$ cat src/rtl/imem_loader_pkg.sv
// Shared types and constants for the boot-time instruction-memory loader.
// Included by the loader top and its byte packer.
package imem_loader_pkg;

  typedef enum logic [2:0] {
    LEN_LO,
    LEN_HI,
    DATA,
    CHECK,
    DONE,
    ERROR
  } state_t;

  localparam int         BYTE_W     = 8;
  localparam int         WORD_BYTES = 4;
  localparam logic [7:0] CHK_INIT   = 8'h00;

endpackage

$ cat src/rtl/imem_loader_byte_packer.sv
// Assembles little-endian bytes into 32-bit words.
// It emits word_out with a one-cycle word_valid after the fourth byte.
module byte_packer
  import imem_loader_pkg::*;
(
  input  logic                         clk,
  input  logic                         reset,
  input  logic                         clear,
  input  logic                         byte_valid,
  input  logic [BYTE_W-1:0]            byte_in,
  output logic [1:0]                   byte_idx,
  output logic                         word_valid,
  output logic [BYTE_W*WORD_BYTES-1:0] word_out
);

  localparam int ACC_W  = BYTE_W * (WORD_BYTES - 1);
  localparam int WORD_W = BYTE_W * WORD_BYTES;

  logic [1:0]        idx_q, idx_d;
  logic [ACC_W-1:0]  acc_q, acc_d;
  logic              vld_q, vld_d;
  logic [WORD_W-1:0] word_q, word_d;

  always_comb begin
    idx_d  = idx_q;
    acc_d  = acc_q;
    vld_d  = 1'b0;
    word_d = word_q;
    // clear restarts byte alignment; the last emitted word stays visible.
    if (!clear) begin
      idx_d = '0;
      acc_d = '0;
    end else if (byte_valid) begin
      idx_d = idx_q + 2'd1;
      case (idx_q)
        2'd0:    acc_d[7:0]   = byte_in;
        2'd1:    acc_d[15:8]  = byte_in;
        2'd2:    acc_d[23:16] = byte_in;
        default: begin
          vld_d  = 1'b1;
          word_d = {byte_in, acc_q};
        end
      endcase
    end
  end

  always_ff @(posedge clk) begin
    if (!reset) begin
      idx_q  <= '0;
      acc_q  <= '0;
      vld_q  <= 1'b0;
      word_q <= '0;
    end else begin
      idx_q  <= idx_d;
      acc_q  <= acc_d;
      vld_q  <= vld_d;
      word_q <= word_d;
    end
  end

  assign byte_idx   = idx_q;
  assign word_valid = vld_q;
  assign word_out   = word_q;

endmodule

$ cat src/rtl/imem_loader.sv
// Frame parser: 2-byte length, program words, XOR checksum.
// It writes words to instruction memory and releases core_hold when the checksum matches.
// in_valid/in_ready: a byte moves only on a clock edge where both are 1.
// in_byte must be stable while in_valid is 1.
module imem_loader
  import imem_loader_pkg::*;
#(
  parameter int DEPTH  = 1024,
  parameter int ADDR_W = $clog2(DEPTH),
  parameter int CNT_W  = ADDR_W + 1
) (
  input  logic              clk,
  input  logic              reset,
  input  logic              in_valid,
  input  logic [7:0]        in_byte,
  output logic              in_ready,
  output logic              wr_en,
  output logic [ADDR_W-1:0] wr_addr,
  output logic [31:0]       wr_data,
  output logic              core_hold,
  output logic              done,
  output logic              error,
  output logic [CNT_W-1:0]  words_loaded
);

  localparam logic [15:0] DEPTH_LEN = 16'(DEPTH);

  state_t            state_q, state_d;
  logic [7:0]        len_lo_q, len_lo_d;
  logic [CNT_W-1:0]  len_q, len_d;
  logic [CNT_W-1:0]  cnt_q, cnt_d;
  logic [7:0]        chk_q, chk_d;
  logic [ADDR_W-1:0] addr_q, addr_d;
  logic              in_ready_q, in_ready_d;
  logic              core_hold_q, core_hold_d;
  logic              done_q, done_d;
  logic              error_q, error_d;

  logic              xfer;
  logic [15:0]       len_full;
  logic [1:0]        pk_idx;
  logic              pk_valid;
  logic [31:0]       pk_word;

  assign xfer     = in_valid && in_ready_q;
  assign len_full = {in_byte, len_lo_q};

  // The packer is held cleared outside DATA, so every frame starts word-aligned.
  byte_packer u_packer (
    .clk        (clk),
    .reset      (reset),
    .clear      (state_q == DATA),
    .byte_valid (xfer && (state_q == DATA)),
    .byte_in    (in_byte),
    .byte_idx   (pk_idx),
    .word_valid (pk_valid),
    .word_out   (pk_word)
  );

  always_comb begin
    state_d  = state_q;
    len_lo_d = len_lo_q;
    len_d    = len_q;
    cnt_d    = cnt_q;
    chk_d    = chk_q;
    addr_d   = addr_q;
    case (state_q)
      LEN_LO: if (xfer) begin
        len_lo_d = in_byte;
        state_d  = LEN_HI;
      end
      LEN_HI: if (xfer) begin
        if (len_full == '0 || len_full > DEPTH_LEN) begin
          state_d = ERROR;
        end else begin
          len_d   = len_full[CNT_W-1:0];
          state_d = DATA;
        end
      end
      DATA: if (xfer) begin
        chk_d = chk_q ^ in_byte;
        // The address is captured alongside the packer's word so both land in the same cycle.
        if (pk_idx == 2'd3) begin
          addr_d = cnt_q[ADDR_W-1:0];
          cnt_d  = cnt_q + 1'b1;
          if (cnt_q + 1'b1 == len_q) state_d = CHECK;
        end
      end
      CHECK: if (xfer) begin
        state_d = (in_byte == chk_q) ? DONE : ERROR;
      end
      default: ;
    endcase
    in_ready_d  = (state_d != DONE) && (state_d != ERROR);
    done_d      = (state_d == DONE);
    error_d     = (state_d == ERROR);
    core_hold_d = (state_d != DONE);
  end

  always_ff @(posedge clk) begin
    if (!reset) begin
      state_q     <= LEN_LO;
      len_lo_q    <= '0;
      len_q       <= '0;
      cnt_q       <= '0;
      chk_q       <= CHK_INIT;
      addr_q      <= '0;
      in_ready_q  <= 1'b1;
      core_hold_q <= 1'b1;
      done_q      <= 1'b0;
      error_q     <= 1'b0;
    end else begin
      state_q     <= state_d;
      len_lo_q    <= len_lo_d;
      len_q       <= len_d;
      cnt_q       <= cnt_d;
      chk_q       <= chk_d;
      addr_q      <= addr_d;
      in_ready_q  <= in_ready_d;
      core_hold_q <= core_hold_d;
      done_q      <= done_d;
      error_q     <= error_d;
    end
  end

  assign in_ready     = in_ready_q;
  assign wr_en        = pk_valid;
  assign wr_addr      = addr_q;
  assign wr_data      = pk_word;
  assign core_hold    = core_hold_q;
  assign done         = done_q;
  assign error        = error_q;
  assign words_loaded = cnt_q;

endmodule

$ cat config.mk
export PLATFORM = ihp-sg13g2
export DESIGN_NAME = imem_loader
export DESIGN_NICKNAME = d
export VERILOG_FILES = /design/src/rtl/imem_loader_pkg.sv /design/src/rtl/imem_loader_byte_packer.sv /design/src/rtl/imem_loader.sv
export SDC_FILE = /design/constraint.sdc
export NUM_CORES = 1
export LEC_CHECK = 0
export ABC_AREA = 1
export CAP_MARGIN = 30
export CORE_ASPECT_RATIO = 1.4
export CORE_MARGIN = 25
export CORE_UTILIZATION = 62
export CTS_CLUSTER_SIZE = 6
export DETAILED_ROUTE_END_ITERATION = 7
export DONT_BUFFER_PORTS = 1
export PLACE_DENSITY = 0.82
export SLEW_MARGIN = 15
export SYNTH_ARGS = -nofsm -noshare
export SYNTH_HDL_FRONTEND = slang
export SYNTH_HIERARCHICAL = 1
export SYNTH_SLANG_ARGS = --single-unit
export TNS_END_PERCENT = 10
$ cat constraint.sdc
create_clock -name clk -period 1.82 [get_ports clk]
set_input_delay 0.364 -clock clk [delete_from_list [all_inputs] [get_ports clk]]
set_output_delay 0.364 -clock clk [all_outputs]
set_load 0.01 [all_outputs]
# After elaboration in Yosys (flattened, before gate mapping)
# Cells that the tools add are included.
[classes] bitwise=3 reduce_logical=18 order_cmp=1 addsub=2 muxes=10 eq_ne=12
[op_table] op="two-way mux 3 bit" n=7
[op_table] op="> comparator 16 x 11 -> 1 bit (second input constant)" n=1
[op_table] op="logical NOT 16 bit" n=1
[op_table] op="one-hot mux 3 bit (4 select lines)" n=1
[op_table] op="AND reduction 2 bit" n=6
[op_table] op="AND reduction 3 bit" n=4
[op_table] op="adder 11 x 1 -> 11 bit (second input constant)" n=1
[op_table] op="equality test 11 bit" n=1
[op_table] op="equality test 8 bit" n=1
[op_table] op="bitwise XOR 8 bit" n=1
[op_table] op="equality test 3 x 2 -> 1 bit (second input constant)" n=2
[op_table] op="equality test 3 bit (second input constant)" n=2
[op_table] op="!= test 3 bit (second input constant)" n=2
[op_table] op="equality test 2 bit (second input constant)" n=2
[op_table] op="equality test 3 x 1 -> 1 bit (second input constant)" n=1
[op_table] op="logical AND 1 bit" n=3
[op_table] op="logical NOT 3 bit" n=1
[op_table] op="OR reduction 3 bit" n=1
[op_table] op="adder 2 x 1 -> 2 bit (second input constant)" n=1
[op_table] op="equality test 2 x 1 -> 1 bit (second input constant)" n=1
[op_table] op="logical NOT 2 bit" n=1
[op_table] op="two-way mux 1 bit" n=2
[op_table] op="inverter 1 bit" n=2
[op_table] op="logical OR 1 bit" n=1
[word_totals] out_inout_bits=58 inputBits=11 word_cells=62 ff_bits=114

# Logic depth before layout (Yosys ltp)
# Gate-level depths: netlist of run 1.
[logic_depth] word_depth=8 mapped_depth=13

# Cells and area by module
# Netlist of run 1, hierarchy kept.
[modules_own_cells] mod="byte_packer" seq_area_each_um2=2890.3 area_each_um2=5093.0 cells_each=342 instances=1
[modules_own_cells] mod="imem_loader" seq_area_each_um2=2694.4 area_each_um2=4857.1 cells_each=302 instances=1

# Worst setup path before layout of run 1
# Ideal clock, no wire load.
[synth_timing] path_kind="input to register" startpoint="input port in_valid" endpoint="register u_packer.word_q[10], in the netlist u_packer/word_out[10]" n_path_buf=4 path_slack_ns=0.274 setup_ns=0.118 t_arrival_ns=1.428 stages=12 path_cell_list="nand2_1 inv_1 and2_1 buf_1 buf_1 nand2_2 nor2_2 buf_8 buf_8 nand2_1 nand2_1 nor2_1"
[synth_between] elab_chain_cells=3
[synth_rtl] item="start, declared" line_no="imem_loader.sv:14" text="input logic in_valid,"
[synth_rtl] item="logical AND 1 bit" line_no="imem_loader.sv:45" text="assign xfer = in_valid && in_ready_q;"
[synth_rtl] item="logical AND 1 bit" line_no="imem_loader.sv:53" text=".byte_valid (xfer && (state_q == DATA)),"
[synth_rtl] item="AND reduction 3 bit (no source line)"
[synth_rtl] item="end signal, assigned" line_no="imem_loader_byte_packer.sv:57" text="word_q <= word_d;"
[synth_rtl] item="end, declared" line_no="imem_loader_byte_packer.sv:22" text="logic [WORD_W-1:0] word_q, word_d;"
# No other way between the ends.
# A chain may end at the register's enable or synchronous reset.

# Worst setup path in the final report of run 1
[layout_timing] startpoint="register len_lo_q[2]" endpoint="register len_q[2]"
[layout_between] elab_chain_cells=4 elab_cells_between_ends=5
[layout_rtl] item="start, declared" line_no="imem_loader.sv:29" text="logic [7:0] len_lo_q, len_lo_d;"
[layout_rtl] item="start signal, assigned" line_no="imem_loader.sv:114" text="len_lo_q <= len_lo_d;"
[layout_rtl] item="> comparator 16 x 11 -> 1 bit or logical NOT 16 bit (tied branches)" line_no="imem_loader.sv:73" text="if (len_full == '0 || len_full > DEPTH_LEN) begin"
[layout_rtl] item="logical OR 1 bit" line_no="imem_loader.sv:73"
[layout_rtl] item="inverter 1 bit (no source line)"
[layout_rtl] item="AND reduction 3 bit (no source line)"
[layout_rtl] item="end signal, assigned" line_no="imem_loader.sv:115" text="len_q <= len_d;"
[layout_rtl] item="end, declared" line_no="imem_loader.sv:30" text="logic [CNT_W-1:0] len_q, len_d;"
# Several ways; a longest one is shown, not always the timed one.

==> results.cfg, run 1 <==
[synth]
netlist.area_leader.share_pct = 56.13
yosysSeqAreaShare_pct = 56.13
yosysWarningCount = 4
mappedNetlistArea_um2 = 9950
synth_most_common_cell = nand2_1
ys_ff_latch = 114
avgSynthCellArea_um2 = 15.45
ys_types = 26
ys_top_cells_by_area = dfrbpq_1 (56%), nand2_1 (10%), nor2_1 (7.4%), a21oi_1 (4.9%), o21ai_1 (4.2%)
synth_top_area_cell = dfrbpq_1
synthCells = 644
ys.flop_type = dfrbpq_1
synth_commonest_cells = nand2_1 (137), dfrbpq_1 (114), nor2_1 (102)

[pwr]
internal_power_w = 0.006149
fin_total_pwr_w = 0.007319
leakage_nw = 298.0
p_sw_w = 0.001170
p_per_area_nw_per_um2 = 593.2
pwr-share-clk_pct = 49.5
pwr-share-comb_pct = 2.7
seqPwrFrac_pct = 47.7
sw_frac_of_total_pct = 15.98
vdd_drop_max_v = 0.01008

[setup_path]
cp.arrival_ns = 1.89
slowest_delay_ns = 0.33
cpMostUsedCell = nor2b_1
end_kind = flop
critical_path_class = reg -> reg
cp.required_ns = 2.05
slowest_stage = nor4_1
rrSetupSlack_ns = 0.16
start_kind = flop
cp_max_fo = 8
cp_cell_sequence = nor4_1 -> nand3_1 -> xnor2_1 -> nor2b_1 -> nand2_1 -> nor2b_1 -> buf_2 -> o21ai_1 -> a21oi_1

[sta]
drv_fanout = 1
post-route-period-util_pct = 90.99
rsz0062_at_grt = no
relSlewSlack_pct = 83.13
clock.fmax_mhz = 603.9
finalCriticalPeriod_ns = 1.656
worst_slew_pin_slew_ns = 0.4231
fin_setup_tns_ns = 0
finClkSkew_ns = 0.006667
final_max_slew_viol_count = 0
hold_violations = 0
final-setup-viol-count = 0
setup_slack_ns = 0.1640

[die]
die_x_um = 157.1
core_area_um2 = 15710
io_pins = 69
n_tap_cell = 0
dieArea_um2 = 31400
die_h_um = 199.9
rows = 39
initial_core_util_pct = 63.34

[clocking]
clockBufferDepth = 3
hold_buffers = 0
numClockSinks = 114
path_clk_slew_ns = 0.02
htreeDepth = 5
clock_latency_ns = 0.36
root_buffer = buf_8
cts_tree = done
numCtsBuffers = 49

[drt]
drc = 0
first_pass_iters = 5
vias = 4574
wirelength_um = 18460
detail-route-antenna-nets = 0
avgRoutedWirePerCell_um = 22.21
drt_iter0_drc = 269
wl_metal2_um = 10770
wl_metal3_um = 6631
post_drt_via_cell_ratio = 5.504
wl_metal4_um = 1041

[finish]
post-route-util_pct = 78.54
n_antenna_cell = 0
layout.cells.non_filler = 831
drive_above_1_share_pct = 8.785
nNetsFinal = 830
area_growth_pct = 24.00

[global_route]
grt_max_degree = 83
grtUsagemetal2_pct = 23.82
antenna_found_initial = 0
use_metal3_pct = 10.71
grt_first_pass_wirelength_um = 29210
gr-usage-all-layers_pct = 8.356
grt_pass1_vias = 4447
grt-ovfl-total = 0
grt.busiest_layer = Metal2
grt_use_metal4_pct = 0.3942

[placed_design]
io_buffer_count = 0
dp_hpwl_um = 13350
gp_congestion = 0.5162
post-place-ws_ns = 0.02888
place_inst = 765

[worst_hold_path]
worstHoldPathType = in -> reg

[status]
status = finished with violations
violations = max-fanout violations

[run]
cap_violations = 0
[layout make-up]
cell class              instances  area (µm²)
clock buffers                  49        1504
clock inverters                14       76.20
fillers                       621        3371
inverters                      71       395.5
multi-input cells             427        3607
flip-flops and latches        114        5585
tie cells                     114       827.4
repair buffers                 42       342.9
[through the flow]
step | hold slack, ns | instance area, µm²
after floorplan | 0.2795 | 10760
after global placement | 0.2970 | 10720
after detailed placement | 0.2994 | 10720
after CTS | 0.09673 | 12300
after global routing | 0.08439 | 12340
final | 0.09698 | 12340
[routing by layer]
| metal | up-vias | part of all wire (%) |
|---|---|---|
| Metal1 | 2380 | - |
| Metal2 | 2034 | 58 |
| Metal3 | 157 | 36 |
| Metal4 | 3 | 5.6 |
| Metal5 | - | 0.081 |
[kinds of logic (layout without fill, tap and decap cells)]
kind of cell / count (synthesis) / count (layout) / synth area share [%]
AO/OA/AOI/OAI: 100 / 100 / 9.117
XOR/XNOR: 20 / 20 / 2.918
buffers and inverters: 101 / 176 / 7.549
flip-flops: 114 / 114 / 56.13
other: 2 / 114 / 0.1459
AND/OR/NAND/NOR: 307 / 307 / 24.14
[worst paths after layout]
| check | startpoint | end | cells after the start |
|---|---|---|---|
| worst min register to register | u_packer/acc_q[12]$_SDFFE_PN0P_ | u_packer/acc_q[12]$_SDFFE_PN0P_ | 2 |
| worst max register to register | len_lo_q[2]$_SDFFE_PN0P_ | len_q[2]$_SDFFE_PN0P_ | 9 |
| worst max-delay path | len_lo_q[2]$_SDFFE_PN0P_ | len_q[2]$_SDFFE_PN0P_ | 9 |
| worst min-delay path | reset | words_loaded[8]$_SDFFE_PN0P_ | 2 |
[cell usage in the layout, fill, tap and decap left out, drive strengths merged, types with 7 or more instances in the layout]
cell    netlist  final
a21oi        54     54
tiehi         2    114
xnor2        17     17
nor2b         7      7
buf          30     91
dfrbpq      114    114
o21ai        46     46
nor2        107    107
nand2       141    141
nand3        13     13
nor3         23     23
inv          71     85
[timing repair]
| item | CTS | global route |
|---|---|---|
| setup buffers | 0 | 3 |
| resized for setup | 0 | 1 |
| setup endpoints to repair | 0 | 4 |
[critical path, delay by kind of cell (launching register included)]
family / cells / cell delay (ns)
AND/OR/NAND/NOR: 5 / 0.90
flip-flops: 1 / 0.18
buffers and inverters: 1 / 0.18
AO/OA/AOI/OAI: 2 / 0.16
XOR/XNOR: 1 / 0.12
[power by group through the flow]
| stage | sequential, W | clock, W | combinational [W] |
|---|---|---|---|
| finish | 0.00349 | 0.00363 | 0.000199 |
| global route | 0.00350 | 0.00379 | 0.000226 |
| CTS | 0.00349 | 0.00365 | 0.000191 |
| detailed placement | 0.00352 | 0 | 0.000189 |
| global placement | 0.00352 | 0 | 0.000179 |
| floorplan | 0.00351 | 0 | 0.000163 |
[sequential cells by signal, summed over array words and instances (netlist names), 2 cells and up]
signal / flops
u_packer/acc_q: 24
state_q: 3
u_packer/word_out: 32
len_q: 11
words_loaded: 11
len_lo_q: 8
wr_addr: 10
u_packer/byte_idx: 2
chk_q: 8
Note: power is estimated with default switching activity, not from simulation.
==> inputs of run 2 (changes only) <==
Settings changed: CAP_MARGIN 30 to unset, CORE_UTILIZATION 62 to 61, PLACE_DENSITY 0.82 to 0.81, REMOVE_ABC_BUFFERS set to 1, SYNTH_HIERARCHICAL 1 to unset.
==> run 2 against run 1 <==
Net effect:
- the run still ends with max-fanout violations unresolved
- core utilization up 0.35 points
- setup slack better by 0.019 ns
- critical endpoint is now error$_SDFF_PN0_
- first-iteration DRC count down 0.74%
- clock power about the same
==> results.cfg, run 2 <==
[finish]
area_growth_pct = 26.14
final_cell_mix = dfrbpq_1 (114), tiehi (114), a21oi_1 (111)
drive_above_1_share_pct = 9.328
nNetsFinal = 728
stdcell_area_um2 = 11750
largest_reg_flops = 32
post-route-util_pct = 78.89
n_antenna_cell = 0

[clocking]
numClockSinks = 114
numCtsBuffers = 49
cts_tree = done
clock_latency_ns = 0.36
cts_setup_buffers = 0
path_clk_slew_ns = 0.02
clockBufferDepth = 3
htreeDepth = 5
root_buffer = buf_8

[pwr]
vdd_drop_max_v = 0.01158
leakage_nw = 283.4
pwr-share-comb_pct = 1.6
seqPwrFrac_pct = 48.0
fin_total_pwr_w = 0.007184
sw_frac_of_total_pct = 15.22
p_per_area_nw_per_um2 = 611.5
pwr-share-clk_pct = 50.4
p_sw_w = 0.001094
internal_power_w = 0.006090

[sta]
worst_slew_pin_slew_ns = 0.3152
post-route-period-util_pct = 89.92
relSlewSlack_pct = 87.43
rsz0062_at_grt = yes
fin_setup_tns_ns = 0
finalCriticalPeriod_ns = 1.637
final_max_slew_viol_count = 0
clock.fmax_mhz = 611.0
drv_fanout = 1
hold_violations = 0
final-setup-viol-count = 0
finClkSkew_ns = 0.009483

[drt]
post_drt_via_cell_ratio = 5.894
drt_iter0_drc = 267
detail-route-antenna-nets = 0
wl_metal3_um = 6807
wl_metal4_um = 1251
avgRoutedWirePerCell_um = 25.30
wirelength_um = 18440
wl_metal2_um = 10340
vias = 4297
first_pass_iters = 4
drc = 0

[setup_path]
cp_max_fo = 5
crit_start = words_loaded[1]$_SDFFE_PN0P_
end_kind = flop
cp.arrival_ns = 1.87
worstReg2RegStart = words_loaded[1]$_SDFFE_PN0P_
start_kind = flop
critical_path_class = reg -> reg
cp.required_ns = 2.05
rrSetupSlack_ns = 0.18

[worst_hold_path]
hold_start = reset
worstHoldPathType = in -> reg

[synth]
ys_types = 25
synthCells = 546
synth_commonest_cells = dfrbpq_1 (114), a21oi_1 (111), o21ai_1 (108)
mappedNetlistArea_um2 = 9313
synth_top_area_cell = dfrbpq_1
synth_most_common_cell = dfrbpq_1
ys.flop_type = dfrbpq_1
netlist.area_leader.share_pct = 59.96
yosysSeqAreaShare_pct = 59.96
yosysWarningCount = 1
ys_top_cells_by_area = dfrbpq_1 (60%), a21oi_1 (11%), o21ai_1 (11%), inv_1 (4.1%), buf_1 (2.5%)
ys_ff_latch = 114
avgSynthCellArea_um2 = 17.06

[run]
cap_violations = 0

[die]
rows = 38
dieArea_um2 = 30300
die_h_um = 196.2
initial_core_util_pct = 62.54
core_area_um2 = 14890
die_x_um = 154.4
io_pins = 69
n_tap_cell = 0

[placed_design]
io_buffer_count = 0
dp_hpwl_um = 12800
placed_area_um2 = 10160
gp_congestion = 0.4974

[global_route]
grt_pass1_vias = 4164
grt-ovfl-total = 0
antenna_found_initial = 0
gr-usage-all-layers_pct = 8.638
grt_first_pass_wirelength_um = 29250
grt_max_degree = 82

[status]
violations = max-fanout violations
status = finished with violations
run 2: cell types whose count changed after synthesis, sizes merged, moves of 3 or more:
cell   previous run  this run
o21ai            46       108
nor2            107        12
nor2b             7         4
a21oi            54       111
nor3             23         6
buf              30        43
nand2           141        31
xnor2            17         6
xor2              3        13
run 2: final cells by class:
| class | instances | area [µm²] |
|---|---|---|
| timing repair buffer | 50 | 390.1 |
| sequential | 114 | 5585 |
| clock buffer | 49 | 1504 |
| fill | 561 | 3144 |
| tie | 114 | 827.4 |
| clock inverter | 14 | 76.20 |
| inverter | 72 | 395.5 |
| multi-input combinational | 316 | 2970 |
run 2: metal layers:
layer   vias to the layer above  part of all wire, %  track usage [%]
Metal2                     1932                   56            24.29
Metal4                        4                  6.8           0.5508
Metal5                        -                 0.21                0
Metal1                     2163                    -                -
Metal3                      198                   37            11.24
run 2: final timing paths:
| kind | end | cells after the start |
|---|---|---|
| hold reg to reg | u_packer.acc_q[5]$_SDFFE_PN0P_ | 2 |
| hold / removal | words_loaded[0]$_SDFFE_PN0P_ | 2 |
| setup reg to reg | error$_SDFF_PN0_ | 11 |
| setup / recovery | error$_SDFF_PN0_ | 11 |
run 2: kinds of logic (layout without fill, tap and decap cells):
logic type | after synthesis | after routing | share of synthesized area, %
AO/OA/AOI/OAI | 219 | 219 | 21.33
buffers and inverters | 115 | 185 | 8.104
flip-flops | 114 | 114 | 59.96
AND/OR/NAND/NOR | 78 | 78 | 7.559
XOR/XNOR | 19 | 19 | 2.961
other | 1 | 114 | 0.07793
run 2: power groups by stage:
stage	Clock (W)	Sequential, W	Combinational (W)
floorplan	0	0.00347	0.0000849
global placement	0	0.00348	0.000101
detailed placement	0	0.00348	0.000107
CTS	0.00364	0.00345	0.000108
global route	0.00378	0.00345	0.000131
finish	0.00362	0.00345	0.000115
run 2: worst max-delay path: stages (launching register included):
cell and delay [ns]:
dfrbpq_1 0.24, nand2_2 0.11, nor3_2 0.12, nand4_1 0.13
buf_1 0.16, nor3_2 0.17, nand3_1 0.17, nand3_1 0.10
nand2_2 0.06, nor2b_2 0.06, nand2_2 0.10, a21oi_1 0.09
run 2: timing repair:
action,4_1_cts,5_1_grt
hold buffers,0,0
endpoints found under the setup margin,0,3
gates resized for setup,0,1
run 2: stage by stage:
stage	worst slack [ns]	hold slack (ns)	std cells
final	0.1835	0.1074	729
after global routing	-0.03001	0.1289	729
after CTS	0.1489	0.1250	729
after detailed placement	0.05414	0.2859	666
after global placement	0.2465	0.2838	665
after floorplan	-0.6352	0.2679	616
==> inputs of run 3 (changes only) <==
Settings changed: CAP_MARGIN set to 30, PLACE_DENSITY 0.81 to unset, PLACE_DENSITY_LB_ADDON set to 0.05.
==> run 3 against run 2 <==
Net effect:
- the run still ends with max-fanout violations unresolved
- setup slack improved by 0.063 ns
- power grew 0.18%
- final cell count decreased by 0.82%
- die area unchanged
- sequential power about the same
- sequential share of layout area rose by 0.21 points
- fmax up 4.0%
- combinational power is 3% lower
- clock power hardly changed
- critical endpoint is now u_packer.word_out[9]$_SDFFE_PN0P_
- largest cell class unchanged
- highest routed layer is now Metal4
==> results.cfg, run 3 (synthesis gave the netlist of run 2 again) <==
[die]
die_h_um = 196.2
io_pins = 69
initial_core_util_pct = 62.54
dieArea_um2 = 30300
rows = 38
n_tap_cell = 0
core_area_um2 = 14890
die_x_um = 154.4

[global_route]
gr-usage-all-layers_pct = 7.947
grt-ovfl-total = 0
antenna_found_initial = 0
grt_max_degree = 82
grt_first_pass_wirelength_um = 27220
grt_pass1_vias = 4005

[drt]
detail-route-antenna-nets = 0
post_drt_via_cell_ratio = 5.653
vias = 4087
avgRoutedWirePerCell_um = 23.70
drt_iter0_drc = 261
wl_metal4_um = 958
first_pass_iters = 4
wirelength_um = 17140
wl_metal2_um = 9540
wl_metal3_um = 6638
drc = 0

[placed_design]
placed_area_um2 = 10120
dp_hpwl_um = 12240
io_buffer_count = 0
gp_congestion = 0.4963
post-place-ws_ns = 0.1036

[finish]
nNetsFinal = 722
area_growth_pct = 25.60
largest_reg_flops = 32
n_antenna_cell = 0
final_cell_mix = dfrbpq_1 (114), tiehi (114), a21oi_1 (111)
stdcell_area_um2 = 11700
nFillCells = 596
drive_above_1_share_pct = 9.405

[pwr]
leakage_nw = 281.5
vdd_drop_max_v = 0.006453
fin_total_pwr_w = 0.007197
p_per_area_nw_per_um2 = 615.3

[sta]
worst_slew_pin_slew_ns = 0.2236
clock.fmax_mhz = 635.6
rsz0062_at_grt = no
relSlewSlack_pct = 91.08
post-route-period-util_pct = 86.45
setup_slack_ns = 0.2467
hold_violations = 0
drv_fanout = 1
final_max_slew_viol_count = 0
final-setup-viol-count = 0
finClkSkew_ns = 0.004256
finalCriticalPeriod_ns = 1.573

[clocking]
cts_setup_buffers = 0
htreeDepth = 5
cts_resized = 0
root_buffer = buf_8
hold_buffers = 0
numCtsBuffers = 49
numClockSinks = 114
cts_tree = done
clockBufferDepth = 3
clock_latency_ns = 0.36
path_clk_slew_ns = 0.02

[setup_path]
cp_max_fo = 8
worstReg2RegStart = in_ready$_SDFF_PN1_
start_kind = flop
cp.arrival_ns = 1.81
critical_path_class = reg -> reg
cp.required_ns = 2.06
crit_start = in_ready$_SDFF_PN1_
end_kind = flop

[worst_hold_path]
worstHoldPathType = in -> reg
hold_start = reset

[status]
status = finished with violations
violations = max-fanout violations

[run]
cap_violations = 0
## run 3: cell count changes in the layout (fill, tap and decap cells not counted)
| cell | delta |
|---|---|
| buf_1 | -7 |
| buf_2 | +2 |
| buf_4 | -1 |
| nand2_1 | +1 |
| nand2_2 | -1 |
## run 3: critical path: stages (launching register included)
cell	delay [ns]
dfrbpq_1	0.21
nand2_1	0.13
nor2b_2	0.08
nand2_1	0.08
nor2_2	0.10
nand2_1	0.20
inv_1	0.13
buf_1	0.20
buf_1	0.18
o21ai_1	0.08
a21oi_1	0.07
## run 3: worst paths after layout
path / cells past startpoint / to / slack [ns]
max: 10 / u_packer.word_out[9]$_SDFFE_PN0P_ / 0.25
max reg2reg: 10 / u_packer.word_out[9]$_SDFFE_PN0P_ / 0.25
min reg2reg: 2 / u_packer.acc_q[6]$_SDFFE_PN0P_ / 0.29
min: 2 / words_loaded[0]$_SDFFE_PN0P_ / 0.11
## run 3: final cells by class
type                    count  area [µm²]  share of cell area, %
tie cells                 114       827.4                  7.073
inverters                  72       395.5                  3.381
clock buffers              49        1504                  12.86
clock inverters            14       76.20                 0.6515
repair buffers             44       342.9                  2.932
multi-input cells         316        2967                  25.36
flip-flops and latches    114        5585                  47.74
## run 3: through the flow
step | setup TNS (ns) | std cells | util [%] | hold WS, ns
2_1_floorplan | -24.82 | 616 | - | 0.2679
3_3_place_gp | 0 | 660 | 67.93 | 0.2805
3_5_place_dp | 0 | 660 | 67.93 | 0.2842
4_1_cts | 0 | 723 | 78.55 | 0.1227
5_1_grt | 0 | 723 | 78.55 | 0.1150
6_report | 0 | 723 | 78.55 | 0.1063
## run 3: routing by layer
layer   part of all wire [%]  vias to the layer above  global-route usage [%]
Metal2                    56                     1818                   21.85
Metal4                   5.6                        0                  0.2531
Metal1                     -                     2158                       -
Metal5                     0                        -                       0
Metal3                    39                      111                   10.93
## run 3: power by group
group / internal [W] / switching, W
Clock: 0.00262 / 0.00101
Sequential: 0.00344 / 0.0000145
Combinational: 0.0000319 / 0.0000789
